[config.mk]
export PLATFORM = asap7
export DESIGN_NAME = subckt_vector_driver
export DESIGN_NICKNAME = d
export VERILOG_FILES = /design/src/rtl/subckt_vector_driver.sv
export SDC_FILE = /design/constraint.sdc
export NUM_CORES = 1
export LEC_CHECK = 0
export ABC_AREA = 0
export BUFFER_PORTS_ARGS = -buffer_cell BUFx2_ASAP7_75t_R
export CORE_MARGIN = 1.5
export CORE_UTILIZATION = 30
export CORNER = BC
export CTS_BUF_LIST = BUFx16f_ASAP7_75t_R
export DETAILED_ROUTE_END_ITERATION = 8
export PLACE_DENSITY = 0.48
export SLEW_MARGIN = 0
export SYNTH_ARGS = -nofsm -noshare
export SYNTH_HDL_FRONTEND = slang
export SYNTH_SLANG_ARGS = --single-unit
[constraint.sdc]
# times in ps, capacitances in fF
create_clock -name I1470_clk -period 230 [get_ports I1470_clk]
set_input_delay 11.5 -clock I1470_clk [delete_from_list [all_inputs] [get_ports I1470_clk]]
set_output_delay 11.5 -clock I1470_clk [all_outputs]
set_load 0.5 [all_outputs]
[src/rtl/subckt_vector_driver.sv]
// subckt_vector_driver: LFSR vector source and serial response compactor
// Optional signature comparator enabled by defining SIG_COMPARE_EN.
module subckt_vector_driver #(
    parameter int VEC_W    = 4,
    parameter int NUM_VEC  = 16,
    parameter int CAPT_DLY = 2
`ifdef SIG_COMPARE_EN
    ,
    parameter logic [15:0] GOLDEN_SIG = 16'h0000
`endif
) (
    input  logic             I1470_clk,
    input  logic             I1477_rst,
    input  logic             start,
    input  logic             seed_load,
    input  logic [15:0]      seed_in,
    input  logic             resp_in,
    output logic [VEC_W-1:0] vec_out,
    output logic             busy,
    output logic             done,
    output logic [15:0]      vec_count,
    output logic [15:0]      signature
`ifdef SIG_COMPARE_EN
    ,
    output logic             sig_fail
`endif
);

    localparam int CW = (CAPT_DLY > 1) ? $clog2(CAPT_DLY) : 1;
    localparam logic [CW-1:0] WAIT_LAST =
        CW'((CAPT_DLY > 0) ? CAPT_DLY - 1 : 0);
    localparam logic [15:0] NV = 16'(NUM_VEC);

    typedef enum logic [2:0] {
        S_IDLE,
        S_APPLY,
        S_WAIT,
        S_CAPT,
        S_DONE
    } state_t;

    state_t          state;
    state_t          nxt;
    logic [15:0]     lfsr;
    logic [CW-1:0]   wcnt;
    logic [15:0]     cnt_inc;
    logic            last;
    logic [15:0]     sig_nxt;
    logic [15:0]     lfsr_nxt;
    logic [15:0]     seed_fix;

    assign cnt_inc  = vec_count + 16'd1;
    assign last     = (cnt_inc == NV);
    assign sig_nxt  = {signature[14:0],
                       signature[15] ^ signature[13] ^
                       signature[12] ^ signature[10] ^ resp_in};
    assign lfsr_nxt = {lfsr[14:0],
                       lfsr[15] ^ lfsr[13] ^ lfsr[12] ^ lfsr[10]};
    // a zero seed would lock the LFSR, so substitute 1
    assign seed_fix = (seed_in == 16'd0) ? 16'd1 : seed_in;

    // state register
    always_ff @(posedge I1470_clk) begin
        if (I1477_rst) state <= S_IDLE;
        else           state <= nxt;
    end

    // next-state and status decode
    always_comb begin
        nxt  = state;
        busy = 1'b0;
        done = 1'b0;
        case (state)
            S_IDLE: begin
                if (start) nxt = S_APPLY;
            end
            S_DONE: begin
                done = 1'b1;
                if (start) nxt = S_APPLY;
            end
            S_APPLY: begin
                busy = 1'b1;
                nxt  = (CAPT_DLY == 0) ? S_CAPT : S_WAIT;
            end
            S_WAIT: begin
                busy = 1'b1;
                if (wcnt == WAIT_LAST) nxt = S_CAPT;
            end
            S_CAPT: begin
                busy = 1'b1;
                nxt  = last ? S_DONE : S_APPLY;
            end
            default: nxt = S_IDLE;
        endcase
    end

    // LFSR, vector, settle counter, signature and count
    always_ff @(posedge I1470_clk) begin
        if (I1477_rst) begin
            lfsr      <= 16'h0001;
            vec_out   <= '0;
            wcnt      <= '0;
            vec_count <= 16'd0;
            signature <= 16'd0;
`ifdef SIG_COMPARE_EN
            sig_fail  <= 1'b0;
`endif
        end else begin
            case (state)
                S_IDLE, S_DONE: begin
                    if (seed_load) lfsr <= seed_fix;
                    if (start) begin
                        vec_count <= 16'd0;
                        signature <= 16'd0;
`ifdef SIG_COMPARE_EN
                        sig_fail  <= 1'b0;
`endif
                    end
                end
                S_APPLY: begin
                    vec_out <= lfsr[VEC_W-1:0];
                    wcnt    <= '0;
                end
                S_WAIT: begin
                    wcnt <= wcnt + CW'(1);
                end
                S_CAPT: begin
                    signature <= sig_nxt;
                    lfsr      <= lfsr_nxt;
                    vec_count <= cnt_inc;
                    if (last) begin
                        vec_out  <= '0;
`ifdef SIG_COMPARE_EN
                        sig_fail <= (sig_nxt != GOLDEN_SIG);
`endif
                    end
                end
                default: ;
            endcase
        end
    end

endmodule
==> results of run 1 <==
-- stage by stage --
| stage | utilization [%] | hold slack [ps] | area [um2] | power, mW |
|---|---|---|---|---|
| 3_5_place_dp | 34.90 | 33.98 | 49.70 | 0.5988 |
| 2_1_floorplan | - | 16.33 | 43.30 | 0.5772 |
| 4_1_cts | 36.27 | 8.533 | 51.66 | 0.9553 |
| 5_1_grt | 36.27 | 9.122 | 51.66 | 0.9739 |
| 3_3_place_gp | 34.90 | 33.75 | 49.70 | 0.5995 |
| 6_report | 36.27 | 9.339 | 51.66 | 0.9471 |
-- area by class of cell --
class | count | area, um2
Fill cell | 719 | 90.76
Multi-Input combinational cell | 202 | 22.76
Sequential cell | 56 | 16.33
Timing Repair Buffer | 80 | 6.197
Tap cell | 88 | 2.566
Inverter | 44 | 1.925
Clock buffer | 5 | 1.604
Clock inverter | 3 | 0.2770
-- Yosys cell counts (all sizes together) --
master / instances / area, um2
AND3: 9 / 0.7873
AND4: 2 / 0.2041
NOR2: 7 / 0.6124
OA211: 21 / 2.449
INV: 44 / 1.925
AO21: 13 / 1.137
AO32: 1 / 0.1166
DFFHQN: 56 / 16.33
OAI21: 5 / 0.5832
AOI211: 19 / 3.324
BUF: 27 / 2.289
AOI21: 10 / 1.166
OR4: 6 / 0.6415
XNOR2: 7 / 1.123
AND5: 1 / 0.1166
OR5: 5 / 0.5832
NOR3: 4 / 0.6415
AO22: 16 / 2.100
OR3: 13 / 1.239
AND2: 21 / 1.837
OAI22: 1 / 0.1458
OA21: 9 / 0.9185
OR2: 8 / 0.7290
NAND2: 22 / 1.925
OA31: 1 / 0.2187
XOR2: 1 / 0.1604
-- routing by layer --
| metal | GRT usage (%) | part of all wire, % | up-vias |
|---|---|---|---|
| M7 | 0 | 0 | - |
| M6 | 0 | 0 | 0 |
| M5 | 1.904 | 4.2 | 0 |
| M4 | 2.010 | 6.9 | 40 |
| M3 | 8.954 | 45 | 120 |
| M2 | 11.67 | 44 | 1639 |
| M1 | - | - | 1251 |
-- worst register-to-register path, delay by kind of cell, from the launching register on --
kind                      cells  stage delay [ps]
AOI/OAI and AO/OA             3               76
and+or+nand+nor               2               64
DFF                           1               37
xor gates and xnor gates      1               29
-- state kept, by name, summed over array words and instances (netlist names) --
name       cells
lfsr          16
signature     16
vec_count     16
vec_out        4
state          3
wcnt           1
-- cell families after synthesis --
family                    after synthesis  share of synthesized area [%]
AOI/OAI and AO/OA                      96                          28.08
and+or+nand+nor                        98                          21.52
DFF                                    56                          37.71
buffers and inverters                  71                          9.731
xor gates and xnor gates                8                          2.963
-- report_power, final --
group / switching (mW) / total (mW) / internal [mW]
clock: 0.152 / 0.360 / 0.207
sequential: 0.0132 / 0.413 / 0.399
combinational: 0.0914 / 0.175 / 0.0834
total: 0.257 / 0.947 / 0.690
-- how the worst max path moves through the flow --
stage                       endpoint  cells past startpoint
after detailed placement  vec_out[2]                      6
final                     vec_out[2]                      6
after floorplan           vec_out[2]                      8
after CTS                 vec_out[2]                      6
after global routing      vec_out[2]                      6
after global placement    vec_out[2]                      6
-- cell usage in the layout (no fill, tap or decap), drive strengths merged --
cell,Yosys,routed
AO32,1,1
NOR3,4,4
OA21,9,9
OA31,1,1
NOR2,7,7
AND2,21,21
XOR2,1,1
DFFHQN,56,56
OR2,8,8
OAI22,1,1
XNOR2,7,7
NAND2,22,22
OR5,5,5
AO21,13,13
INV,44,47
OR3,13,13
OR4,6,6
AOI21,10,10
BUF,27,85
AND3,9,9
OA211,21,21
AO22,16,16
AOI211,19,19
AND5,1,1
OAI21,5,5
AND4,2,2
==> flow_summary.ini, run 1 <==
[grt]
grt_overflow = 0
grt_pass1_vias = 2916
grtUsageTotal_pct = 5.003
grt_max_degree = 33
grt_pass1_wl_mm = 1.460

[timing]
final_max_slew_viol_count = 0
worst_slack_ps = 13.31
hold_viol = 0
worst_pin_slew_ps = 125.7
slew_headroom_pct = 60.72
rsz0062_at_grt = false
final.setup.tns_ps = 0
setup_viol = 0
fin_crit_ps = 216.7
clock.fmax_mhz = 4615
period_share_pct = 94.21
finClkSkew_ps = 3.177

[power_and_ir_drop]
vdd_ir_drop_max_mv = 5.170
leakagePower_nw = 32.82
power.density_nw_per_um2 = 18330

[placed_design]
port_buffers = 58
dpl.hpwl_um = 651.6
globalplace.congestion = 0.5222
place_ws_ps = 12.72
dp_cells = 469

[floorplanning]
die_w_um = 15.01
ioPinCount = 59
start_util_pct = 30.41
core-area_um2 = 142.4
rows = 44
dieArea_um2 = 225.4
die_h_um = 15.01

[cts]
insertion_delay_ps = 34
cts_tree = done
postCtsHoldBufs = 1
cts_sinks = 56
postCtsSetupBuffers = 0
clock_path_buffers = 2
ctsResizeCount = 0
cts-htree-levels = 2
clk_pin_slew_ps = 11
numCtsBuffers = 5
cts_root_buf = BUFx16f

[detailed_routing]
drt-vias-per-instance = 6.381
vias = 3050
routed-wl-m4_um = 62
drt_first_pass_iters = 3
routed-wl-m3_um = 405
wl_per_cell_um = 1.893
ant_nets = 0
drtIter0Drc = 60
drc_errors = 0
wl_m2_um = 399
routed_wl_um = 905

[run_status]
status = complete, no violations

[finish]
syn_to_final_growth_pct = 19.29
diodes = 0
final_cells = 478
fin_nets = 410
drive_gt1_share_pct = 41.79

[hold_path]
worstHoldEndpoint = state[2]
min_path_cells = 4
hold_start = start
hp-class = input pin to register

[run]
drv_cap = 0

[synthesis]
avgSynthCellArea_um2 = 0.1316
ys_ff_latch = 56
ys_warn_count = 1
ys_seq_area_share_pct = 37.71
synth_cell_types = 32
syn_area_um2 = 43.30
synthCells = 329
syn_nets = 350

[setup_path]
crit_chain = OR5x1 > NOR3x1 > XNOR2x2 > OA211x2 > OA211x2 > AOI21x1
crit_top_cell = OA211x2
worstSetupStartpointType = register
worstRegToRegCells = 6
critical_path_required_ps = 253
slowest_stage = OR5x1
r2r-start = vec_count[4]
regToRegEndpoint = vec_out[2]
cp_max_fo = 5
cp_num_buf_inv = 0
worstSetupStartpoint = vec_count[4]
endpoint_kind = register
cp.arrival_ps = 240
r2r_slack_ps = 13
critPathMaxStageDelay_ps = 48
critPathKind = register to register
cp_top_family = compound AO/OA/AOI/OAI gates
No activity file was read; power rests on OpenSTA's default activity.
==> run 2, diff against run 1 <==
--- a/config.mk
+++ b/config.mk
@@ -7,13 +7,15 @@
 export LEC_CHECK = 0
 export ABC_AREA = 0
 export BUFFER_PORTS_ARGS = -buffer_cell BUFx2_ASAP7_75t_R
+export CORE_ASPECT_RATIO = 0.9
 export CORE_MARGIN = 1.5
 export CORE_UTILIZATION = 30
 export CORNER = BC
 export CTS_BUF_LIST = BUFx16f_ASAP7_75t_R
 export DETAILED_ROUTE_END_ITERATION = 8
-export PLACE_DENSITY = 0.48
+export PLACE_DENSITY = 0.47
 export SLEW_MARGIN = 0
 export SYNTH_ARGS = -nofsm -noshare
 export SYNTH_HDL_FRONTEND = slang
 export SYNTH_SLANG_ARGS = --single-unit
+export TNS_END_PERCENT = 30
==> constraint.sdc (replaced) <==
# times in ps, capacitances in fF
create_clock -name I1470_clk -period 225 [get_ports I1470_clk]
set_input_delay 11.25 -clock I1470_clk [delete_from_list [all_inputs] [get_ports I1470_clk]]
set_output_delay 11.25 -clock I1470_clk [all_outputs]
set_load 0.5 [all_outputs]
==> run 2 against run 1 <==
Worst hold slack worse by 0.31 ps. Wire length is 1.2% lower. Via count fell by 0.16%. Die area hardly changed. Sequential share of layout area about the same. Clock-buffer cell count stayed put. Sequential power grew 2%. Flip-flop and latch count unchanged. Core utilization is 0.71 points higher. Highest routed layer unchanged.
==> flow_summary.ini, run 2 (synthesis gave the netlist of run 1 again) <==
[run_status]
status = complete, no violations

[timing]
period_share_pct = 97.13
fin_hold_ws_ps = 9.027
worst_pin_slew_ps = 121.2
clock.fmax_mhz = 4576
fin_crit_ps = 218.6
rsz0062_at_grt = false
setup_viol = 0
finClkSkew_ps = 2.928
slew_headroom_pct = 62.11
final_max_slew_viol_count = 0
hold_viol = 0

[run]
drv_cap = 0

[detailed_routing]
vias = 3045
drt_first_pass_iters = 2
wl_per_cell_um = 1.878
drt-vias-per-instance = 6.397
routed_wl_um = 894
drtIter0Drc = 59
ant_nets = 0
drc_errors = 0

[placed_design]
dpl_cell_area_um2 = 49.70
dpl.hpwl_um = 646.7
globalplace.congestion = 0.5242
port_buffers = 58
dp_cells = 465

[finish]
final_cell_mix = BUFx2 (61), DFFHQNx1 (56), INVx1 (44), NAND2x1 (22), BUFx3 (22)
final_cells = 476
multiInputGateArea_um2 = 22.77
fin_util_pct = 36.98
fill_cells = 718
final_common_cell = BUFx2
drive_gt1_share_pct = 42.64
seq_area_um2 = 16.33
design_area_um2 = 51.73
fin_nets = 414
diodes = 0
reg.largest.list = lfsr (16), signature (16), vec_count (16)
syn_to_final_growth_pct = 19.46

[setup_path]
cp_max_fo = 6
worstRegToRegCells = 6
worstSetupStartpoint = vec_count[3]
critPathCapture = vec_out[2]
cp.arrival_ps = 244
critical_path_required_ps = 250
r2r_slack_ps = 6
critPathKind = register to register
endpoint_kind = register
r2r-start = vec_count[3]
worstSetupStartpointType = register
regToRegEndpoint = vec_out[2]

[cts]
clk_pin_slew_ps = 12
cts-htree-levels = 2
cts_sinks = 56
clock_path_buffers = 2
cts_tree = done
cts_root_buf = BUFx16f
numCtsBuffers = 5
insertion_delay_ps = 34

[grt]
top_usage_layer = M2
grtUsageTotal_pct = 4.851
grt_pass1_wl_mm = 1.435
grt_overflow = 0
grt_max_degree = 34
use_m3_pct = 8.347
grt.m4_usage_pct = 1.635
grt_use_m2_pct = 12.25
grt_pass1_vias = 2878

[power_and_ir_drop]
vdd_ir_drop_max_mv = 5.767
leakagePower_nw = 33.15
power.density_nw_per_um2 = 18450
totalPowerFinal_mw = 0.9542

[floorplanning]
ioPinCount = 59
rows = 41
die_w_um = 15.66
start_util_pct = 30.96
die_h_um = 14.40
core-area_um2 = 139.9
dieArea_um2 = 225.5

[hold_path]
hp-class = input pin to register
hold_start = seed_in[3]
## run 2: changes by cell type in the layout (fill, tap and decap cells not counted)
cell and delta:
INVx2 +1, BUFx3 +2, OR5x1 -1, OR5x2 +1, BUFx2 +2, INVx6 -1
INVx3 +1, INVx5 -1
## run 2: worst min path at each step
stage / to / slack, ps / depth (start not counted)
final: lfsr[3] / 9 / 4
after global routing: lfsr[2] / 8 / 4
after CTS: lfsr[9] / 9 / 4
after detailed placement: lfsr[3] / 24 / 2
after global placement: lfsr[3] / 24 / 2
after floorplan: vec_out[0] / 16 / 2
## run 2: cell type report
cell class | instances | share of cell area [%]
Multi-Input combinational cell | 202 | 44.02
Tap cell | 82 | 4.622
Sequential cell | 56 | 31.57
Clock buffer | 5 | 3.100
Timing Repair Buffer | 84 | 12.60
Inverter | 44 | 3.720
Clock inverter | 3 | 0.3664
## run 2: metrics by stage
stage	setup TNS [ps]	worst slack (ps)
floorplan	-12.54	-3.637
global placement	0	1.494
detailed placement	-1.749	-1.042
CTS	0	1.184
global route	0	0.8157
finish	0	6.448
## run 2: power breakdown
part	leakage, nW	internal [mW]	switching (mW)
Clock	1.74	0.208	0.144
Combinational	22.2	0.0863	0.0940
Sequential	9.16	0.408	0.0136
Total	33.1	0.703	0.252
## run 2: metal layers
| metal | routed length (um) | vias to the layer above | part of all wire, % |
|---|---|---|---|
| M7 | 0 | - | 0 |
| M6 | 0 | 0 | 0 |
| M5 | 35 | 0 | 3.9 |
| M4 | 53 | 35 | 5.9 |
| M3 | 379 | 115 | 42 |
| M2 | 425 | 1636 | 48 |
| M1 | - | 1259 | - |
## run 2: what timing repair did
| item | 4_1_cts | 5_1_grt |
|---|---|---|
| hold endpoints to repair | 3 | 0 |
| setup buffers | 0 | 0 |
| gates resized for setup | 0 | 1 |
| setup endpoints to repair | 0 | 4 |
| hold buffers | 3 | 0 |
## run 2: worst max-delay path, stage by stage (launching register included)
cell      delay (ps)
DFFHQNx1          42
OR5x2             50
NOR3x1            14
XNOR2x2           28
OA211x2           32
OA211x2           32
AOI21x1           11
==> run 3, diff against run 2 <==
--- a/config.mk
+++ b/config.mk
@@ -13,7 +13,6 @@
 export CORNER = BC
 export CTS_BUF_LIST = BUFx16f_ASAP7_75t_R
 export DETAILED_ROUTE_END_ITERATION = 8
-export PLACE_DENSITY = 0.47
 export SLEW_MARGIN = 0
 export SYNTH_ARGS = -nofsm -noshare
 export SYNTH_HDL_FRONTEND = slang
==> run 3 against run 2 <==
Maximum frequency grew 0.48%. Sequential power grew 0.9%. Non-clock buffer count shrank 3. Worst setup slack gained 1.0 ps. Clock skew shrank 0.43 ps. Critical path depth is the same. Power grew 3.7%. Flip-flop and latch count is the same. Global-route usage shrank 0.28 points. Wire length shrank 5.1%. Cell area is essentially flat. Register-to-register slack is essentially flat.
==> flow_summary.ini, run 3 (synthesis gave the netlist of run 1 again) <==
[detailed_routing]
ant_nets = 0
drc_errors = 0
drtIter0Drc = 60
routed_wl_um = 848
drt_first_pass_iters = 2
drt-vias-per-instance = 6.402
wl_per_cell_um = 1.793
vias = 3028

[setup_path]
slowest_stage = OR5x1
worstSetupStartpointType = register
crit_chain = OR5x1 > NOR3x1 > XNOR2x2 > OA211x2 > OA211x2 > AOI21x1
r2r_slack_ps = 7
critical_path_required_ps = 248
worstRegToRegCells = 6
critPathMaxStageDelay_ps = 44
critPathKind = register to register
cp.arrival_ps = 241
endpoint_kind = register
crit_top_cell = OA211x2
cp_max_fo = 5

[run_status]
status = complete, no violations

[floorplanning]
core-area_um2 = 139.9
ioPinCount = 59
die_w_um = 15.66
rows = 41
die_h_um = 14.40
start_util_pct = 30.96
dieArea_um2 = 225.5

[timing]
fin_hold_ws_ps = 10.11
final_max_slew_viol_count = 0
finClkSkew_ps = 2.502
fin_crit_ps = 217.5
rsz0062_at_grt = false
clock.fmax_mhz = 4598
hold_viol = 0
worst_pin_slew_ps = 122.9
setup_viol = 0
worst_slack_ps = 7.494
slew_headroom_pct = 61.60
period_share_pct = 96.67

[cts]
clock_path_buffers = 2
insertion_delay_ps = 33
cts_tree = done
numCtsBuffers = 5
clk_pin_slew_ps = 10
cts-htree-levels = 2
cts_sinks = 56
cts_root_buf = BUFx16f

[finish]
multiInputGateArea_um2 = 22.76
seq_area_um2 = 16.33
final_cells = 473
fin_nets = 411
drive_gt1_share_pct = 41.94
fill_cells = 684
final_common_cell = BUFx2
reg.largest.list = lfsr (16), signature (16), vec_count (16)
diodes = 0
syn_to_final_growth_pct = 19.49
final_cell_mix = BUFx2 (59), DFFHQNx1 (56), INVx1 (44), NAND2x1 (22)
design_area_um2 = 51.74

[grt]
grt_max_degree = 33
grt_overflow = 0
grt_pass1_vias = 2883
grt_pass1_wl_mm = 1.358
grtUsageTotal_pct = 4.573

[placed_design]
dp_cells = 464
place_ws_ps = 1.313
port_buffers = 58
dpl_cell_area_um2 = 49.62
globalplace.congestion = 0.5199
dpl.hpwl_um = 636.6

[hold_path]
min_path_cells = 4
hp-class = input pin to register

[run]
drv_cap = 0

[power_and_ir_drop]
leakagePower_nw = 33.28
power.density_nw_per_um2 = 19120
vdd_ir_drop_max_mv = 6.073
==> run 3: what timing repair did <==
| action | 4_1_cts | 5_1_grt |
|---|---|---|
| resized for setup | 0 | 0 |
| setup buffers | 0 | 0 |
| hold buffers | 1 | 0 |
| hold endpoints to repair | 1 | 0 |
| setup endpoints to repair | 0 | 3 |
==> run 3: worst paths after layout <==
path / start / end
max: vec_count[3] / vec_out[2]
min: start / state[2]
max reg2reg: vec_count[3] / vec_out[2]
min reg2reg: lfsr[5] / lfsr[6]
==> run 3: where the power goes <==
part	switching (mW)	internal, mW	total [mW]	leakage, nW
clock network	0.145	0.246	0.391	2.04
registers	0.0169	0.409	0.426	9.16
logic	0.0888	0.0839	0.173	22.1
total	0.251	0.739	0.990	33.3
==> run 3: worst max-delay path: cells and delay by family (launching register included) <==
kind	cells	cell delay (ps)
flops	1	42
simple gates	2	60
xor+xnor	1	29
compound gates	3	74
==> run 3: cell type report <==
cell class	count	share of cell area, %
multi-input cells	202	43.98
clock inverters	2	0.2536
clock buffers	6	3.719
flip-flops and latches	56	31.56
repair buffers	81	12.14
well taps	82	4.621
inverters	44	3.719
==> run 3: layer usage <==
layer	vias to the layer above	track usage, %	routed length (um)
M1	1253	-	-
M2	1611	10.04	353
M3	113	8.838	401
M4	51	1.409	42
M5	0	2.066	51
M6	0	0	0
M7	-	0	0
==> run 3: through the flow <==
stage	total power, mW	setup TNS, ps	util, %
after floorplan	0.5900	-12.54	-
after global placement	0.6086	0	35.47
after detailed placement	0.6094	0	35.47
after CTS	0.9974	0	36.99
after global routing	1.016	0	36.99
final	0.9896	0	36.99
